Note: the PDK is modified. The flow below ran on ASAP7 with modified .lib files, in which the cells' delays, pin capacitances and power were randomly rescaled. The results are therefore not those of the original ASAP7. The other PDK files (.lef, .gds, wire RC) are unchanged.

[src/rtl/serial_add_ctrl.sv]
// serial_add_ctrl
//   Sequencer for bit-serial addition of two WIDTH-bit operands. Both
//   operands are latched on an accepted start. They are shifted LSB-first
//   through a single-bit full adder with a carry register. The sum bits are
//   collected in a result shift register and published on completion.
//
//   Optional build macro: SERIAL_ADD_SUB_EN
//     Adds a 'sub' input. When sub=1, the module computes op_a - op_b by
//     loading ~op_b and setting the initial carry to 1. In that mode cout=1
//     means no borrow.
//
//   Ports
//     clk, reset       rising-edge clock, async active-high reset
//     start, abort     request (accepted only when idle) / synchronous cancel
//     sub              (SERIAL_ADD_SUB_EN only) subtract select, sampled on accept
//     op_a, op_b       operands, sampled in the accept cycle
//     busy             high while an operation is in SHIFT or DONE
//     done             one-cycle pulse: sum/cout valid
//     sum, cout        registered result, held until the next completion
//     ser_a, ser_b,    serial adder taps for debug; these are 0 outside SHIFT
//     ser_sum
module serial_add_ctrl #(
    parameter  int WIDTH = 8,
    localparam int CNT_W = $clog2(WIDTH + 1)
) (
    input  logic             clk,
    input  logic             reset,
    input  logic             start,
    input  logic             abort,
`ifdef SERIAL_ADD_SUB_EN
    input  logic             sub,
`endif
    input  logic [WIDTH-1:0] op_a,
    input  logic [WIDTH-1:0] op_b,
    output logic             busy,
    output logic             done,
    output logic [WIDTH-1:0] sum,
    output logic             cout,
    output logic             ser_a,
    output logic             ser_b,
    output logic             ser_sum
);

    typedef enum logic [1:0] {IDLE, SHIFT, DONE} state_t;

    localparam logic [CNT_W-1:0] LAST = CNT_W'(WIDTH - 1);

    state_t           state, state_nxt;
    logic [CNT_W-1:0] cnt;
    logic             carry;
    logic [WIDTH-1:0] a_sr, b_sr, res_sr;
    logic [WIDTH-1:0] sum_q;
    logic             cout_q;

    logic             accept;
    logic             last;
    logic             carry_nxt;
    logic [WIDTH-1:0] load_b;
    logic             carry_init;

`ifdef SERIAL_ADD_SUB_EN
    // Two's-complement subtract: a + ~b + 1.
    assign load_b     = sub ? ~op_b : op_b;
    assign carry_init = sub;
`else
    assign load_b     = op_b;
    assign carry_init = 1'b0;
`endif

    // State register
    always_ff @(posedge clk or posedge reset) begin
        if (reset) state <= IDLE;
        else       state <= state_nxt;
    end

    // Next state and outputs
    always_comb begin
        state_nxt = state;
        busy      = (state != IDLE);
        done      = 1'b0;
        accept    = 1'b0;
        last      = 1'b0;
        ser_a     = 1'b0;
        ser_b     = 1'b0;
        ser_sum   = 1'b0;
        case (state)
            IDLE: begin
                // abort wins over a simultaneous start
                if (start && !abort) begin
                    accept    = 1'b1;
                    state_nxt = SHIFT;
                end
            end
            SHIFT: begin
                ser_a   = a_sr[0];
                ser_b   = b_sr[0];
                ser_sum = a_sr[0] ^ b_sr[0] ^ carry;
                if (abort) begin
                    state_nxt = IDLE;
                end else if (cnt == LAST) begin
                    last      = 1'b1;
                    state_nxt = DONE;
                end
            end
            DONE: begin
                // Outputs are already committed, so done pulses even under abort.
                done      = 1'b1;
                state_nxt = IDLE;
            end
            default: state_nxt = IDLE;
        endcase
    end

    assign carry_nxt = (ser_a & ser_b) | (carry & (ser_a ^ ser_b));

    // Serial datapath and result registers
    always_ff @(posedge clk or posedge reset) begin
        if (reset) begin
            cnt    <= '0;
            carry  <= 1'b0;
            a_sr   <= '0;
            b_sr   <= '0;
            res_sr <= '0;
            sum_q  <= '0;
            cout_q <= 1'b0;
        end else if (accept) begin
            a_sr  <= op_a;
            b_sr  <= load_b;
            carry <= carry_init;
            cnt   <= '0;
        end else if (state == SHIFT) begin
            if (abort) begin
                carry <= 1'b0;
                cnt   <= '0;
            end else begin
                a_sr   <= a_sr >> 1;
                b_sr   <= b_sr >> 1;
                res_sr <= {ser_sum, res_sr[WIDTH-1:1]};
                carry  <= carry_nxt;
                cnt    <= cnt + 1'b1;
                // Publish on entry to DONE. The result shift register update
                // is not visible until next cycle, so build the word here.
                if (last) begin
                    sum_q  <= {ser_sum, res_sr[WIDTH-1:1]};
                    cout_q <= carry_nxt;
                end
            end
        end else if (state == DONE) begin
            carry <= 1'b0;
            cnt   <= '0;
        end
    end

    assign sum  = sum_q;
    assign cout = cout_q;

endmodule
[config.mk]
export PLATFORM = asap7
export DESIGN_NAME = serial_add_ctrl
export DESIGN_NICKNAME = d
export VERILOG_FILES = /design/src/rtl/serial_add_ctrl.sv
export SDC_FILE = /design/constraint.sdc
export NUM_CORES = 1
export LEC_CHECK = 0
export BUFFER_PORTS_ARGS = -buffer_cell BUFx2_ASAP7_75t_R
export CORE_ASPECT_RATIO = 0.5
export CORE_MARGIN = 3
export CORE_UTILIZATION = 60
export CORNER = WC
export CTS_CLUSTER_SIZE = 10
export DETAILED_ROUTE_END_ITERATION = 12
export GPL_TIMING_DRIVEN = 1
export PLACE_DENSITY = 0.85
export SYNTH_ARGS = -nofsm -noshare
export SYNTH_HDL_FRONTEND = slang
export SYNTH_SLANG_ARGS = --single-unit
export WC_NLDM_LIB_FILES = /design/modified/asap7sc7p5t_AO_RVT_SS_nldm_211120.lib /design/modified/asap7sc7p5t_INVBUF_RVT_SS_nldm_220122.lib /design/modified/asap7sc7p5t_OA_RVT_SS_nldm_211120.lib /design/modified/asap7sc7p5t_SIMPLE_RVT_SS_nldm_211120.lib /design/modified/asap7sc7p5t_SEQ_RVT_SS_nldm_220123.lib
[constraint.sdc]
# times in ps, capacitances in fF
create_clock -name clk -period 390 [get_ports clk]
set_input_delay 78 -clock clk [delete_from_list [all_inputs] [get_ports clk]]
set_output_delay 78 -clock clk [all_outputs]
set_load 3 [all_outputs]
[asap7_excerpts/config.mk]
# From asap7/config.mk (excerpt)
# A value set with ?= is a default, which the design's own settings replace.
export DONT_USE_CELLS          = *x1p*_ASAP7* *xp*_ASAP7*
export DONT_USE_CELLS          += SDF* ICG*
export MIN_ROUTING_LAYER       ?= M2
export MIN_CLK_ROUTING_LAYER   ?= M4
export MAX_ROUTING_LAYER       ?= M7
[asap7_excerpts/tech.lef]
# From asap7/lef/asap7_tech_1x_201209.lef (excerpt)
LAYER M2
  TYPE ROUTING ;
  DIRECTION HORIZONTAL ;
  WIDTH 0.018 ;
  PITCH 0.045 0.036 ;
END M2
LAYER M3
  TYPE ROUTING ;
  DIRECTION VERTICAL ;
  PITCH 0.036 ;
  WIDTH 0.018 ;
END M3
LAYER M4
  TYPE ROUTING ;
  DIRECTION HORIZONTAL ;
  PITCH 0.048 ;
  WIDTH 0.024 ;
END M4
LAYER M5
  TYPE ROUTING ;
  DIRECTION VERTICAL ;
  PITCH 0.048 ;
  WIDTH 0.024 ;
END M5
LAYER M6
  TYPE ROUTING ;
  DIRECTION HORIZONTAL ;
  PITCH 0.064 ;
  WIDTH 0.032 ;
END M6
LAYER M7
  TYPE ROUTING ;
  DIRECTION VERTICAL ;
  PITCH 0.064 ;
  WIDTH 0.032 ;
  TYPE ROUTING ;
  DIRECTION VERTICAL ;
END M7
# From asap7/lef/asap7sc7p5t_28_R_1x_220121a.lef (excerpt)
SITE asap7sc7p5t
  CLASS CORE ;
  SIZE 0.054 BY 0.270 ;
END asap7sc7p5t
[asap7_excerpts/setRC.tcl]
# From asap7/setRC.tcl (excerpt)
# kohm/um and fF/um, for estimates until the routed wires are extracted.
set_layer_rc -layer M2 -resistance 4.62311E-02 -capacitance 1.84542E-01
set_layer_rc -layer M3 -resistance 3.63251E-02 -capacitance 1.53955E-01
set_layer_rc -layer M4 -resistance 2.03083E-02 -capacitance 1.89434E-01
set_layer_rc -layer M5 -resistance 1.93005E-02 -capacitance 1.71593E-01
set_layer_rc -layer M6 -resistance 1.18619E-02 -capacitance 1.76146E-01
set_layer_rc -layer M7 -resistance 1.25311E-02 -capacitance 1.47030E-01
set_wire_rc -signal -resistance 3.23151E-02 -capacitance 1.73323E-01
set_wire_rc -clock -resistance 5.13971E-02 -capacitance 1.44549E-01
[asap7_excerpts/modified/cells.lib]
/* modified .lib (not the original values) */
/* An excerpt, not the whole library; the values are the modified ones that the flow read. Cells:
   for some kinds of gate, the type with the most instances after synthesis of the first run. Some
   cells of the worst setup path after synthesis of the first run are included. Delay tables are
   given for some arcs of that path, cut to the rows and columns near its slews and loads. Where
   several tables fit an arc's edges, the slowest sets its delay; tables that set no delay on this
   path are left out. The other tables are samples, cut to their first index points. Units and
   nominal conditions, the same in each file, are given once. Everything else is left out. */
/* /design/modified/asap7sc7p5t_AO_RVT_SS_nldm_211120.lib (modified) */
library (asap7sc7p5t_AO_RVT_SS_nldm_211120) {
  delay_model : table_lookup;
  capacitive_load_unit (1,ff);
  leakage_power_unit : "1pW";
  time_unit : "1ps";
  voltage_unit : "1V";
  input_threshold_pct_fall : 50;
  input_threshold_pct_rise : 50;
  nom_voltage : 0.63;
  output_threshold_pct_fall : 50;
  output_threshold_pct_rise : 50;
  slew_lower_threshold_pct_fall : 10;
  slew_lower_threshold_pct_rise : 10;
  slew_upper_threshold_pct_fall : 90;
  slew_upper_threshold_pct_rise : 90;
  lu_table_template (delay_template_7x7_x1) {
    variable_1 : input_net_transition;
    variable_2 : total_output_net_capacitance;
  }
  power_lut_template (power_template_7x7_x1) {
    variable_1 : input_transition_time;
    variable_2 : total_output_net_capacitance;
  }
  cell (AOI21x1_ASAP7_75t_R) {
    area : 0.11664;
    leakage_power () {
      value : 3509.01;
    }
    pin (Y) {
      direction : output;
      function : "(!A1 * !B) + (!A2 * !B)";
      max_capacitance : 23.04;
      timing () {
        related_pin : "A1";
        timing_sense : negative_unate;
        timing_type : combinational;
        cell_rise (delay_template_7x7_x1) {
          index_1 ("5, 10, 20");
          index_2 ("0.36, 0.72");
          values ( \
            "8.06982, 9.71681", \
            "8.86638, 10.5254", \
            "10.3739, 12.1139" \
          );
        }
      }
      internal_power () {
        related_pin : "B";
        when : "(!A1 * !A2)";
        rise_power (power_template_7x7_x1) {
          index_1 ("5, 10, 20");
          index_2 ("0.36, 0.72, 1.44");
          values ( \
            "0.262854, 0.266073, 0.269204", \
            "0.258324, 0.260031, 0.264461", \
            "0.253096, 0.254777, 0.256734" \
          );
        }
      }
    }
    pin (A1) {
      direction : input;
      capacitance : 1.20446;
    }
    pin (A2) {
      direction : input;
      capacitance : 1.03586;
    }
    pin (B) {
      direction : input;
      capacitance : 1.24763;
    }
  }
}
/* /design/modified/asap7sc7p5t_INVBUF_RVT_SS_nldm_220122.lib (modified) */
library (asap7sc7p5t_INVBUF_RVT_SS_nldm_211120) {
  lu_table_template (delay_template_7x7_x1) {
    variable_1 : input_net_transition;
    variable_2 : total_output_net_capacitance;
  }
  power_lut_template (power_template_7x7_x1) {
    variable_1 : input_transition_time;
    variable_2 : total_output_net_capacitance;
  }
  cell (BUFx6f_ASAP7_75t_R) {
    area : 0.1458;
    leakage_power () {
      value : 7920.79;
    }
    pin (Y) {
      direction : output;
      function : "A";
      max_capacitance : 184.32;
      timing () {
        related_pin : "A";
        timing_sense : positive_unate;
        timing_type : combinational;
        cell_rise (delay_template_7x7_x1) {
          index_1 ("5, 10, 20");
          index_2 ("2.88, 5.76, 11.52");
          values ( \
            "15.1948, 17.9978, 22.9709", \
            "16.6022, 19.4529, 24.3846", \
            "19.3068, 22.0864, 27.0175" \
          );
        }
      }
    }
    pin (A) {
      direction : input;
      capacitance : 1.07447;
    }
  }
  cell (INVx1_ASAP7_75t_R) {
    area : 0.04374;
    leakage_power () {
      value : 954.663;
    }
    pin (Y) {
      direction : output;
      function : "!A";
      max_capacitance : 46.08;
      timing () {
        related_pin : "A";
        timing_sense : negative_unate;
        timing_type : combinational;
        cell_rise (delay_template_7x7_x1) {
          index_1 ("5, 10");
          index_2 ("0.72, 1.44, 2.88");
          values ( \
            "6.45842, 9.50515, 15.5212", \
            "7.60858, 10.6763, 16.6992" \
          );
        }
      }
      internal_power () {
        related_pin : "A";
        rise_power (power_template_7x7_x1) {
          index_1 ("5, 10");
          index_2 ("0.72, 1.44");
          values ( \
            "0.0853318, 0.0866491", \
            "0.0828925, 0.0847701" \
          );
        }
      }
    }
    pin (A) {
      direction : input;
      capacitance : 0.561403;
    }
  }
}
/* /design/modified/asap7sc7p5t_OA_RVT_SS_nldm_211120.lib (modified) */
library (asap7sc7p5t_OA_RVT_SS_nldm_211120) {
  lu_table_template (delay_template_7x7_x1) {
    variable_1 : input_net_transition;
    variable_2 : total_output_net_capacitance;
  }
  cell (OAI22x1_ASAP7_75t_R) {
    area : 0.1458;
    leakage_power () {
      value : 3180.05;
    }
    pin (Y) {
      direction : output;
      function : "(!A1 * !A2) + (!B1 * !B2)";
      max_capacitance : 46.08;
      timing () {
        related_pin : "A1";
        timing_sense : negative_unate;
        timing_type : combinational;
        cell_rise (delay_template_7x7_x1) {
          index_1 ("5, 10");
          index_2 ("0.72, 1.44");
          values ( \
            "9.02724, 11.8208", \
            "9.72672, 12.5507" \
          );
        }
      }
    }
    pin (A1) {
      direction : input;
      capacitance : 1.08501;
    }
    pin (A2) {
      direction : input;
      capacitance : 1.23727;
    }
    pin (B1) {
      direction : input;
      capacitance : 0.990191;
    }
    pin (B2) {
      direction : input;
      capacitance : 1.14232;
    }
  }
}
/* /design/modified/asap7sc7p5t_SIMPLE_RVT_SS_nldm_211120.lib (modified) */
library (asap7sc7p5t_SIMPLE_RVT_SS_nldm_211120) {
  lu_table_template (delay_template_7x7_x1) {
    variable_1 : input_net_transition;
    variable_2 : total_output_net_capacitance;
  }
  cell (AND3x1_ASAP7_75t_R) {
    area : 0.08748;
    leakage_power () {
      value : 2427.56;
    }
    pin (Y) {
      direction : output;
      function : "(A * B * C)";
      max_capacitance : 46.08;
      timing () {
        related_pin : "A";
        timing_sense : positive_unate;
        timing_type : combinational;
        cell_rise (delay_template_7x7_x1) {
          index_1 ("5, 10, 20");
          index_2 ("0.72, 1.44, 2.88");
          values ( \
            "22.6541, 26.7752, 33.9247", \
            "23.5092, 27.606, 34.776", \
            "25.4694, 29.5782, 36.7431" \
          );
        }
      }
    }
    pin (A) {
      direction : input;
      capacitance : 0.504775;
    }
    pin (B) {
      direction : input;
      capacitance : 0.470242;
    }
    pin (C) {
      direction : input;
      capacitance : 0.469516;
    }
  }
  cell (MAJx2_ASAP7_75t_R) {
    area : 0.13122;
    leakage_power () {
      value : 3174.97;
    }
    pin (Y) {
      direction : output;
      function : "(A * B) + (A * C) + (B * C)";
      max_capacitance : 92.16;
      timing () {
        related_pin : "A";
        timing_sense : positive_unate;
        timing_type : combinational;
        cell_rise (delay_template_7x7_x1) {
          index_1 ("5, 10, 20");
          index_2 ("1.44, 2.88");
          values ( \
            "28.2219, 33.4636", \
            "29.5795, 34.8066", \
            "32.4249, 37.6405" \
          );
        }
      }
    }
    pin (A) {
      direction : input;
      capacitance : 0.450263;
    }
    pin (B) {
      direction : input;
      capacitance : 0.847446;
    }
    pin (C) {
      direction : input;
      capacitance : 0.714923;
    }
  }
  cell (NAND2x1_ASAP7_75t_R) {
    area : 0.08748;
    leakage_power () {
      value : 1264.68;
    }
    pin (Y) {
      direction : output;
      function : "(!A) + (!B)";
      max_capacitance : 46.08;
      timing () {
        related_pin : "A";
        timing_sense : negative_unate;
        timing_type : combinational;
        cell_rise (delay_template_7x7_x1) {
          index_1 ("5, 10, 20");
          index_2 ("0.72, 1.44, 2.88");
          values ( \
            "10.5673, 13.9181, 20.4784", \
            "11.7281, 15.1076, 21.6952", \
            "14.2255, 17.5846, 24.1723" \
          );
        }
      }
    }
    pin (A) {
      direction : input;
      capacitance : 0.767666;
    }
    pin (B) {
      direction : input;
      capacitance : 0.767289;
    }
  }
  cell (NOR2x1_ASAP7_75t_R) {
    area : 0.08748;
    leakage_power () {
      value : 3300.17;
    }
    pin (Y) {
      direction : output;
      function : "(!A * !B)";
      max_capacitance : 46.08;
    }
    pin (A) {
      direction : input;
      capacitance : 0.770968;
    }
    pin (B) {
      direction : input;
      capacitance : 0.783636;
    }
  }
  cell (NOR3x1_ASAP7_75t_R) {
    area : 0.16038;
    pin (Y) {
      direction : output;
      function : "(!A * !B * !C)";
      max_capacitance : 46.08;
      timing () {
        related_pin : "C";
        timing_sense : negative_unate;
        timing_type : combinational;
        cell_rise (delay_template_7x7_x1) {
          index_1 ("5, 10, 20, 40");
          index_2 ("2.88, 5.76");
          values ( \
            "31.6033, 50.0337", \
            "33.2645, 51.721", \
            "35.8702, 54.3567", \
            "40.1419, 58.655" \
          );
        }
      }
    }
    pin (A) {
      direction : input;
      capacitance : 1.01405;
    }
    pin (B) {
      direction : input;
      capacitance : 0.982975;
    }
    pin (C) {
      direction : input;
      capacitance : 0.945977;
    }
  }
  cell (OR3x1_ASAP7_75t_R) {
    area : 0.08748;
    leakage_power () {
      value : 1562.26;
    }
    pin (Y) {
      direction : output;
      function : "(A) + (B) + (C)";
      max_capacitance : 46.08;
      timing () {
        related_pin : "A";
        timing_sense : positive_unate;
        timing_type : combinational;
        cell_rise (delay_template_7x7_x1) {
          index_1 ("5, 10");
          index_2 ("0.72, 1.44, 2.88");
          values ( \
            "10.7804, 13.5115, 18.7448", \
            "11.7578, 14.5023, 19.7602" \
          );
        }
      }
    }
    pin (A) {
      direction : input;
      capacitance : 0.637048;
    }
    pin (B) {
      direction : input;
      capacitance : 0.592647;
    }
    pin (C) {
      direction : input;
      capacitance : 0.593252;
    }
  }
  cell (TIEHIx1_ASAP7_75t_R) {
    area : 0.04374;
    leakage_power () {
      value : 1.77178;
    }
    pin (H) {
      direction : output;
      function : "1";
    }
  }
  cell (XNOR2x2_ASAP7_75t_R) {
    area : 0.16038;
    leakage_power () {
      value : 4723.14;
    }
    pin (Y) {
      direction : output;
      function : "(A * B) + (!A * !B)";
      max_capacitance : 92.16;
      timing () {
        related_pin : "A";
        timing_sense : negative_unate;
        timing_type : combinational;
        when : "!B";
        cell_rise (delay_template_7x7_x1) {
          index_1 ("40, 80");
          index_2 ("1.44, 2.88, 5.76");
          values ( \
            "36.8591, 40.5836, 47.4391", \
            "41.5333, 45.2141, 52.1097" \
          );
        }
      }
      timing () {
        related_pin : "B";
        timing_sense : negative_unate;
        timing_type : combinational;
        when : "!A";
        cell_fall (delay_template_7x7_x1) {
          index_1 ("10, 20, 40");
          index_2 ("1.44, 2.88, 5.76");
          values ( \
            "37.5816, 41.5643, 47.976", \
            "39.7256, 43.7001, 50.1215", \
            "43.5694, 47.5505, 53.9658" \
          );
        }
      }
    }
    pin (A) {
      direction : input;
      capacitance : 0.739797;
    }
    pin (B) {
      direction : input;
      capacitance : 0.704209;
    }
  }
}
/* /design/modified/asap7sc7p5t_SEQ_RVT_SS_nldm_220123.lib (modified) */
library (asap7sc7p5t_SEQ_RVT_SS_nldm_220123) {
  lu_table_template (delay_template_7x7) {
    variable_1 : input_net_transition;
    variable_2 : total_output_net_capacitance;
  }
  power_lut_template (passive_power_template_7x1) {
    variable_1 : input_transition_time;
  }
  cell (DFFASRHQNx1_ASAP7_75t_R) {
    area : 0.37908;
    leakage_power () {
      value : 9250.14;
    }
    pin (QN) {
      direction : output;
      function : "IQN";
      max_capacitance : 46.08;
      timing () {
        related_pin : "CLK";
        timing_sense : non_unate;
        timing_type : rising_edge;
        cell_fall (delay_template_7x7) {
          index_1 ("5, 10");
          index_2 ("0.72, 1.44, 2.88, 5.76");
          values ( \
            "65.8831, 73.5527, 85.1931, 102.044", \
            "67.3855, 75.0723, 86.715, 103.555" \
          );
        }
      }
    }
    pin (CLK) {
      direction : input;
      capacitance : 0.516439;
      internal_power () {
        when : "(!D * !RESETN * !SETN * !QN)";
        rise_power (passive_power_template_7x1) {
          index_1 ("5, 10");
          values ( \
            "0.290807, 0.288654" \
          );
        }
      }
    }
    pin (D) {
      direction : input;
      capacitance : 0.628095;
    }
    pin (RESETN) {
      direction : input;
      capacitance : 0.83779;
    }
    pin (SETN) {
      direction : input;
      capacitance : 1.22143;
    }
    ff (IQN,IQNN) {
      clear : "!SETN";
      clocked_on : "CLK";
      next_state : "!D";
      preset : "!RESETN";
    }
  }
}
The following results are with the modified .lib, not the original.
# Use of the excerpt's cells after synthesis of the first run
synth_cell_usage:
  columns: ["lib_cell", "count", "total_area_um2"]
  rows:
  - ["DFFASRHQNx1", 39, 14.784]
  - ["INVx1", 33, 1.443]
  - ["AOI21x1", 18, 2.100]
  - ["AND3x1", 14, 1.225]
  - ["NOR2x1", 4, 0.350]
  - ["OR3x1", 4, 0.350]
  - ["BUFx6f", 3, 0.437]
  - ["XNOR2x2", 2, 0.321]
  - ["NAND2x1", 2, 0.175]
  - ["NOR3x1", 1, 0.160]
  - ["OAI22x1", 1, 0.146]
  - ["MAJx2", 1, 0.131]
  - ["TIEHIx1", 1, 0.044]
  - ["other types (17)", 57, 6.605]
  - ["total", 180, 28.271]

# Slew, load and delay along the worst setup path after synthesis of the first run
# Ideal clock, no wire load.
synth_launch:
  path_type: "flip-flop to output port"
  launch_clock_arrival_ps: 0.0
synth_arcs:
  columns: ["lib_cell", "pins", "edges", "input_transition_ps", "load_fF", "arc_delay_ps"]
  rows:
  - ["DFFASRHQNx1", "CLK -> QN", "rise -> fall", 0.0, 2.15, 77.8]
  - ["XNOR2x2", "A -> Y", "fall -> rise", 42.9, 0.70, 35.3]
  - ["XNOR2x2", "B -> Y", "rise -> fall", 10.7, 1.86, 38.9]
  - ["NOR3x1", "C -> Y", "fall -> rise", 15.1, 3.00, 35.4]
synth_capture:
  t_arrival_ps: 187.3
  required_ps: 312.0
  slack_ps: 124.7

The following results are with the modified .lib, not the original.
==> metrics, run 1 <==
synth top area cells=DFFASRHQNx1 52%, AOI21x1 7.4%, AO22x1 7.0%; vias per std cell=6.475; fin crit period=358.7 ps; Initial Util=63.72%; asr flop ratio synth=100.0%; worst skew pair latency=60 ps; CP Capture Type=primary output; peak supply drop=0.003738 V; fin. max-slew vios=0; gp weighted congestion=0.5094; Max FO, Critical Path=3; Synth top area share=52.29%; worst endpoint required time=312 ps; outcome=completed; final period utilization=91.98%; CTS resizes=0; Iter 0 DRT Violations=40; vias in the first global route=1,726; mean routed wirelength per cell=1.877 µm; number of setup buffers added after CTS=0; hpwl dp=410.4 µm; DIE HEIGHT=10.85 µm; WS Path Type=reg2out; Slew @ Worst Pin=195.4 ps; Max Clock Freq=2788 MHz; simple-gate area share of the yosys netlist=12.69%; RSZ-0062 raised after global routing=no; DRT M2 WL=180 µm; WL M3=244 µm; setup_tns=0 ps; Slew HR=38.94%; H-Tree Depth=2; Layout area overhead=17.38%; IO Count=34; post-place instance area=32.19 µm²; post-synthesis cell count=180; routed wire length=533 µm; CTS tree=done; Std-Cell Rows=17; vias=1,839; # hold bufs at CTS=0; WP data arrival=281 ps; total gr overflow=0; Yosys Warn Count=1; Top Metal Used=M5; Clock Skews=6.568 ps; gr usage total=3.854%; clk sink count=39; fin nets=269; Synth Area per Inst=0.1571 µm²; synth cell count leaders=39 x DFFASRHQNx1, 33 x INVx1, 18 x AOI21x1; first-pass GRT wire length=856 µm; Die X=15.71 µm; core area=44.37 µm²; #FFs+latches synth=39; XOR/XNOR Fraction of Synth Area=1.135%; DRC=0; Min-Delay Path Class=in2reg; leading area contributor after synthesis=DFFASRHQNx1; Pre-antenna DRT Iters=3; most frequent cell after synthesis=DFFASRHQNx1; Buffers on Ports=33; Synth cell types=30; # setup viols final=0; post-synth design cell area=28.27 µm²; Max-Cap Viols=0; clock root buffer master=BUFx2; Post-Layout Inst Area=33.18 µm²; Clock transition at path regs=48 ps; final hold vios=0; area fraction in compound gates after synthesis=23.05%; element type at the critical path start=flip-flop; PwrDens=9577 nW/µm²; diodes inserted=0; Seq/Total Area, Yosys=52.29%; top_reg_cell synth=DFFASRHQNx1; main combinational cell family by area after synthesis=compound AO/OA/AOI/OAI gates; layout cell share with drive strength beyond 1=28.40%; CTS Buf Count=5; clk buf depth=2; Adder-Cell Fraction of Synth Area=0.4642%; ANT nets after route=0; leakage=568.7 nW; die area=170.5 µm²; WL M4=76 µm; largest net degree at the start of global routing=40
-- logic make-up (layout without fill, tap and decap cells) --
group                    Yosys count  after routing
AO/OA/AOI/OAI                     55             55
buffers and inverters             45             77
flip-flops                        39             39
AND/OR/NAND/NOR                   37             37
XOR/XNOR                           2              2
adder cells (fa/ha/maj)            1              1
other                              1             39
-- registers in the layout, indices dropped and copies added (netlist names) --
signal  flops
b_sr        8
state       2
cnt         4
a_sr        8
carry       1
cout        1
sum         8
res_sr      7
-- metrics by stage --
step / cells / worst slack [ps] / hold WS, ps / util, % / power, W
3_5_place_dp: 276 / 75.54 / 65.67 / 72.56 / 0.0002350
4_1_cts: 284 / 28.37 / 29.48 / 74.79 / 0.0003182
6_report: 284 / 31.29 / 30.50 / 74.79 / 0.0003178
3_3_place_gp: 276 / 81.04 / 65.28 / 72.56 / 0.0002330
2_1_floorplan: 218 / 124.7 / 62.43 / - / 0.0002258
5_1_grt: 284 / 19.84 / 27.96 / 74.79 / 0.0003255
-- per-layer routing --
metal | track usage (%) | up-vias
M1 | - | 695
M2 | 7.973 | 984
M3 | 6.797 | 135
M4 | 2.634 | 25
M5 | 1.599 | 0
M6 | 0 | 0
M7 | 0 | -
-- final cells by class --
class / instances / area (µm²)
flip-flops and latches: 39 / 14.78
fillers: 229 / 11.18
multi-input cells: 95 / 10.56
repair buffers: 35 / 2.581
tie cells: 39 / 1.706
inverters: 34 / 1.575
clock buffers: 8 / 0.9914
well taps: 34 / 0.9914
-- worst max-delay path, stage by stage, from the launching register on --
cell and delay, ps:
DFFASRHQNx1 94, XNOR2x2 36, XNOR2x2 40, NOR3x1 20, BUFx2 31
-- final timing paths --
check | startpoint | endpoint | slack, ps | depth (start not counted)
min | op_a[7] | a_sr[7] | 30 | 2
min reg2reg | res_sr[1] | res_sr[1] | 64 | 1
max | a_sr[0] | ser_sum | 31 | 4
max in group asynchronous | reset | cnt[1] | 286 | 2
min in group asynchronous | reset | cout | 54 | 2
max reg2reg | state[0] | a_sr[7] | 68 | 5
-- cells in the final DEF, fill, tap and decap left out, types with 2 or more instances in the layout --
cell          n
AO22x1       15
NOR2x1        4
TIEHIx1      39
BUFx2        38
AOI21x1      18
NAND2x1       2
DFFASRHQNx1  39
AO221x1       3
AND3x1       14
BUFx3         2
AND2x2        8
BUFx12f       2
XNOR2x2       2
INVx1        32
AO21x2       11
OR3x1         4
AO21x1        4
-- report_power, final --
part,internal [W],leakage [nW],switching (W),total [W]
combinational,0.0000353,317,0.0000310,0.0000666
sequential,0.000148,227,0.0000168,0.000165
clock,0.0000514,24.8,0.0000346,0.0000860
total,0.000235,569,0.0000824,0.000318
Power figures use the tool's default switching activity.
==> inputs of run 2 (changes only) <==
- CORE_MARGIN: 3 -> 1.2
The following results are with the modified .lib, not the original.
==> metrics, run 2 (same netlist as run 1, synthesis figures left out) <==
WP data arrival=286 ps; outcome=completed; largest net degree at the start of global routing=40; leakage=563.8 nW; clk buf depth=2; hpwl dp=344.1 µm; R2R cell count=5; Std-Cell Rows=17; Max Clock Freq=2749 MHz; peak supply drop=0.003158 V; Slew @ Worst Pin=194.0 ps; worst skew pair latency=60 ps; # setup viols final=0; WP depth=4; clock root buffer master=BUFx2; vias per std cell=6.394; Clock Skews=7.385 ps; layout cell share with drive strength beyond 1=28.40%; CTS tree=done; vias=1,816; hold_ws=32.06 ps; H-Tree Depth=2; DIE HEIGHT=7.254 µm; final period utilization=93.27%; final hold vios=0; Iter 0 DRT Violations=58; die area=87.82 µm²; CTS Buf Count=5; IO Count=34; CP top delay family=flip-flops; Initial Util=64.08%; Max FO, Critical Path=3; gr usage total=6.865%; Clock transition at path regs=46 ps; Die X=12.11 µm; fin util=74.88%; Bufs and invs on worst path=1; routed wire length=458 µm; Crit path top cell by count=XNOR2x2; total gr overflow=0; RSZ-0062 raised after global routing=no; element type at the critical path start=flip-flop; Post-Layout Inst Area=33.04 µm²; fin. max-slew vios=0; ANT nets after route=0; Worst path max stage delay=98 ps; mean routed wirelength per cell=1.613 µm; fin crit period=363.8 ps; PwrDens=9225 nW/µm²; fin nets=269; worst endpoint required time=312 ps; gp weighted congestion=0.5198; # hold bufs at CTS=0; first-pass GRT wire length=788 µm; hold path cells=2; crit-path cells=XNOR2x2 -> XNOR2x2 -> NOR3x1 -> BUFx2; CTS resizes=0; clk sink count=39; commonest non-fill, non-tap cells in the layout=39 x DFFASRHQNx1, 39 x TIEHIx1, 38 x BUFx2; Buffers on Ports=33; diodes inserted=0; Pre-antenna DRT Iters=4; WS Path Type=reg2out; DRC=0; slowest cell on the critical path=DFFASRHQNx1; Min-Delay Path Class=in2reg; core area=44.12 µm²; vias in the first global route=1,795; post-place instance area=32.19 µm²; Layout area overhead=16.86%; Max-Cap Viols=0; setup_tns=0 ps; Slew HR=39.38%; CP Capture Type=primary output; number of setup buffers added after CTS=0
-- run 2: cell types whose count changed in the layout (fill, tap and decap cells not counted), sizes merged --
cell | before | now
BUF | 43 | 42
INV | 34 | 35
-- run 2: layout make-up --
cell class,instances,area [µm²]
Sequential cell,39,14.78
Fill cell,223,11.08
Multi-Input combinational cell,95,10.56
Timing Repair Buffer,35,2.581
Tie cell,39,1.706
Inverter,34,1.575
Tap cell,34,0.9914
Clock buffer,7,0.7727
Clock inverter,1,0.07290
-- run 2: per-stage QoR --
step           setup WS, ps  total power [W]  std cells
5_1_grt               18.59        0.0003126        284
3_3_place_gp          85.00        0.0002331        276
3_5_place_dp          79.38        0.0002344        276
6_report              26.23        0.0003048        284
4_1_cts               26.39        0.0003051        284
2_1_floorplan         124.7        0.0002258        218
-- run 2: report_power, final --
part | total (W) | leakage, nW | switching, W | internal (W)
clock | 0.0000738 | 19.9 | 0.0000344 | 0.0000394
combinational | 0.0000660 | 317 | 0.0000304 | 0.0000353
sequential | 0.000165 | 227 | 0.0000166 | 0.000148
total | 0.000305 | 564 | 0.0000813 | 0.000223
-- run 2: per-layer routing --
layer  GRT usage (%)  wire length [µm]  vias up
M4             3.083                45       22
M5             1.658                13        0
M1                 -                 -      695
M3             14.09               223      112
M7                 0                 0        -
M6                 0                 0        0
M2             14.75               176      987
-- run 2: worst reg2reg max path: stages, from the launching register on --
cell and delay [ps]:
DFFASRHQNx1 123, INVx6 18, AND3x1 55, BUFx3 48
AO221x1 33, AO21x2 20
-- run 2: worst paths after layout --
check	start	end	slack [ps]
max in group asynchronous	reset	a_sr[4]	287
worst min-delay path	op_b[7]	b_sr[7]	32
min in group asynchronous	reset	carry	59
worst max register to register	state[0]	cnt[2]	72
worst min register to register	sum[0]	sum[0]	63
worst max-delay path	a_sr[0]	ser_sum	26
==> inputs of run 3 (changes only) <==
- PLACE_DENSITY: 0.85 -> 0.89
The following results are with the modified .lib, not the original.
==> metrics, run 3 (same netlist as run 1, synthesis figures left out) <==
core area=44.12 µm²; filler instances=216; leakage=556.7 nW; vias in the first global route=1,838; clk buf depth=2; H-Tree Depth=2; Min-Delay Path Class=in2reg; Std-Cell Rows=17; largest net degree at the start of global routing=40; worst skew pair latency=61 ps; total gr overflow=0; Slew @ Worst Pin=195.3 ps; outcome=completed; Pre-antenna DRT Iters=3; element type at the critical path start=flip-flop; first-pass GRT wire length=801 µm; DRC=0; clock root buffer master=BUFx2; worst flop-to-flop path startpoint=state[0]; hold_sp=op_b[7]; fin crit period=366.9 ps; DIE HEIGHT=7.254 µm; worst endpoint required time=312 ps; CTS tree=done; R2R cell count=5; CP startpoint=a_sr[0]; WP data arrival=289 ps; Buffers on Ports=33; WS Path Type=reg2out; worst setup slack after layout=23.07 ps; Iter 0 DRT Violations=32; Initial Util=64.08%; Layout area overhead=16.14%; CTS resizes=0; gr usage total=7.116%; CP endpoint=ser_sum; IO Count=34; # hold bufs at CTS=0; final period utilization=94.08%; # setup viols final=0; layout cell share with drive strength beyond 1=28.40%; fin nets=269; diodes inserted=0; clk sink count=39; Max-Cap Viols=0; hpwl dp=352.1 µm; RSZ-0062 raised after global routing=no; Max Clock Freq=2725 MHz; CTS Buf Count=5; Clock transition at path regs=50 ps; Max FO, Critical Path=3; commonest non-fill, non-tap cells in the layout=39 x DFFASRHQNx1, 39 x TIEHIx1, 38 x BUFx2; reg2reg end=cnt[2]; vias per std cell=6.574; die area=87.82 µm²; routed wire length=471 µm; Setup WS pre-CTS=85.04 ps; final hold vios=0; peak supply drop=0.003640 V; ANT nets after route=0; Slew HR=38.96%; gp weighted congestion=0.5430; fin. max-slew vios=0; Die X=12.11 µm; CP Capture Type=primary output; Reg2Reg Setup Slack=75 ps; Clock Skews=7.744 ps; PwrDens=8735 nW/µm²; mean routed wirelength per cell=1.658 µm; number of setup buffers added after CTS=0; setup_tns=0 ps; vias=1,867
-- run 3: changes by cell type in the layout (fill, tap and decap cells not counted), sizes merged --
cell  previous run  this run
BUF             42        40
INV             35        37
-- run 3: layout make-up --
| cell class | count | area, µm² | area share (%) |
|---|---|---|---|
| Multi-Input combinational cell | 95 | 10.56 | 32.15 |
| Sequential cell | 39 | 14.78 | 45.03 |
| Inverter | 34 | 1.575 | 4.796 |
| Timing Repair Buffer | 35 | 2.581 | 7.860 |
| Clock buffer | 5 | 0.3645 | 1.110 |
| Tie cell | 39 | 1.706 | 5.195 |
| Clock inverter | 3 | 0.2770 | 0.8437 |
| Tap cell | 34 | 0.9914 | 3.020 |
-- run 3: worst max-delay path, stage by stage (launching register included) --
cell and delay [ps]:
DFFASRHQNx1 97, XNOR2x2 37, XNOR2x2 41, NOR3x1 22, BUFx2 32
-- run 3: per-layer routing --
metal,global-route usage [%],part of all wire [%],wire length [µm]
M4,2.949,11,53
M6,0,0,0
M5,2.261,4.5,21
M3,14.39,48,224
M7,0,0,0
M2,15.30,37,172
-- run 3: worst min path at each step --
stage          cells after the start  slack [ps]   endpoint
2_1_floorplan                      1          62  res_sr[1]
3_3_place_gp                       1          65  res_sr[1]
6_report                           2          28    b_sr[7]
4_1_cts                            2          28    b_sr[7]
5_1_grt                            2          26    b_sr[7]
3_5_place_dp                       1          66  res_sr[1]
-- run 3: where the power goes --
group / switching (W) / internal [W]
registers: 0.0000166 / 0.000148
logic: 0.0000313 / 0.0000353
clock network: 0.0000360 / 0.0000189
-- run 3: per-stage QoR --
step / util (%) / instances / area, µm² / hold slack (ps) / total power [W]
finish: 74.42 / 284 / 32.83 / 28.18 / 0.0002868
global route: 74.42 / 284 / 32.83 / 25.58 / 0.0002948
CTS: 74.42 / 284 / 32.83 / 28.03 / 0.0002868
detailed placement: 72.97 / 276 / 32.19 / 65.52 / 0.0002347
global placement: 72.97 / 276 / 32.19 / 64.99 / 0.0002327
floorplan: - / 218 / 29.93 / 62.43 / 0.0002258
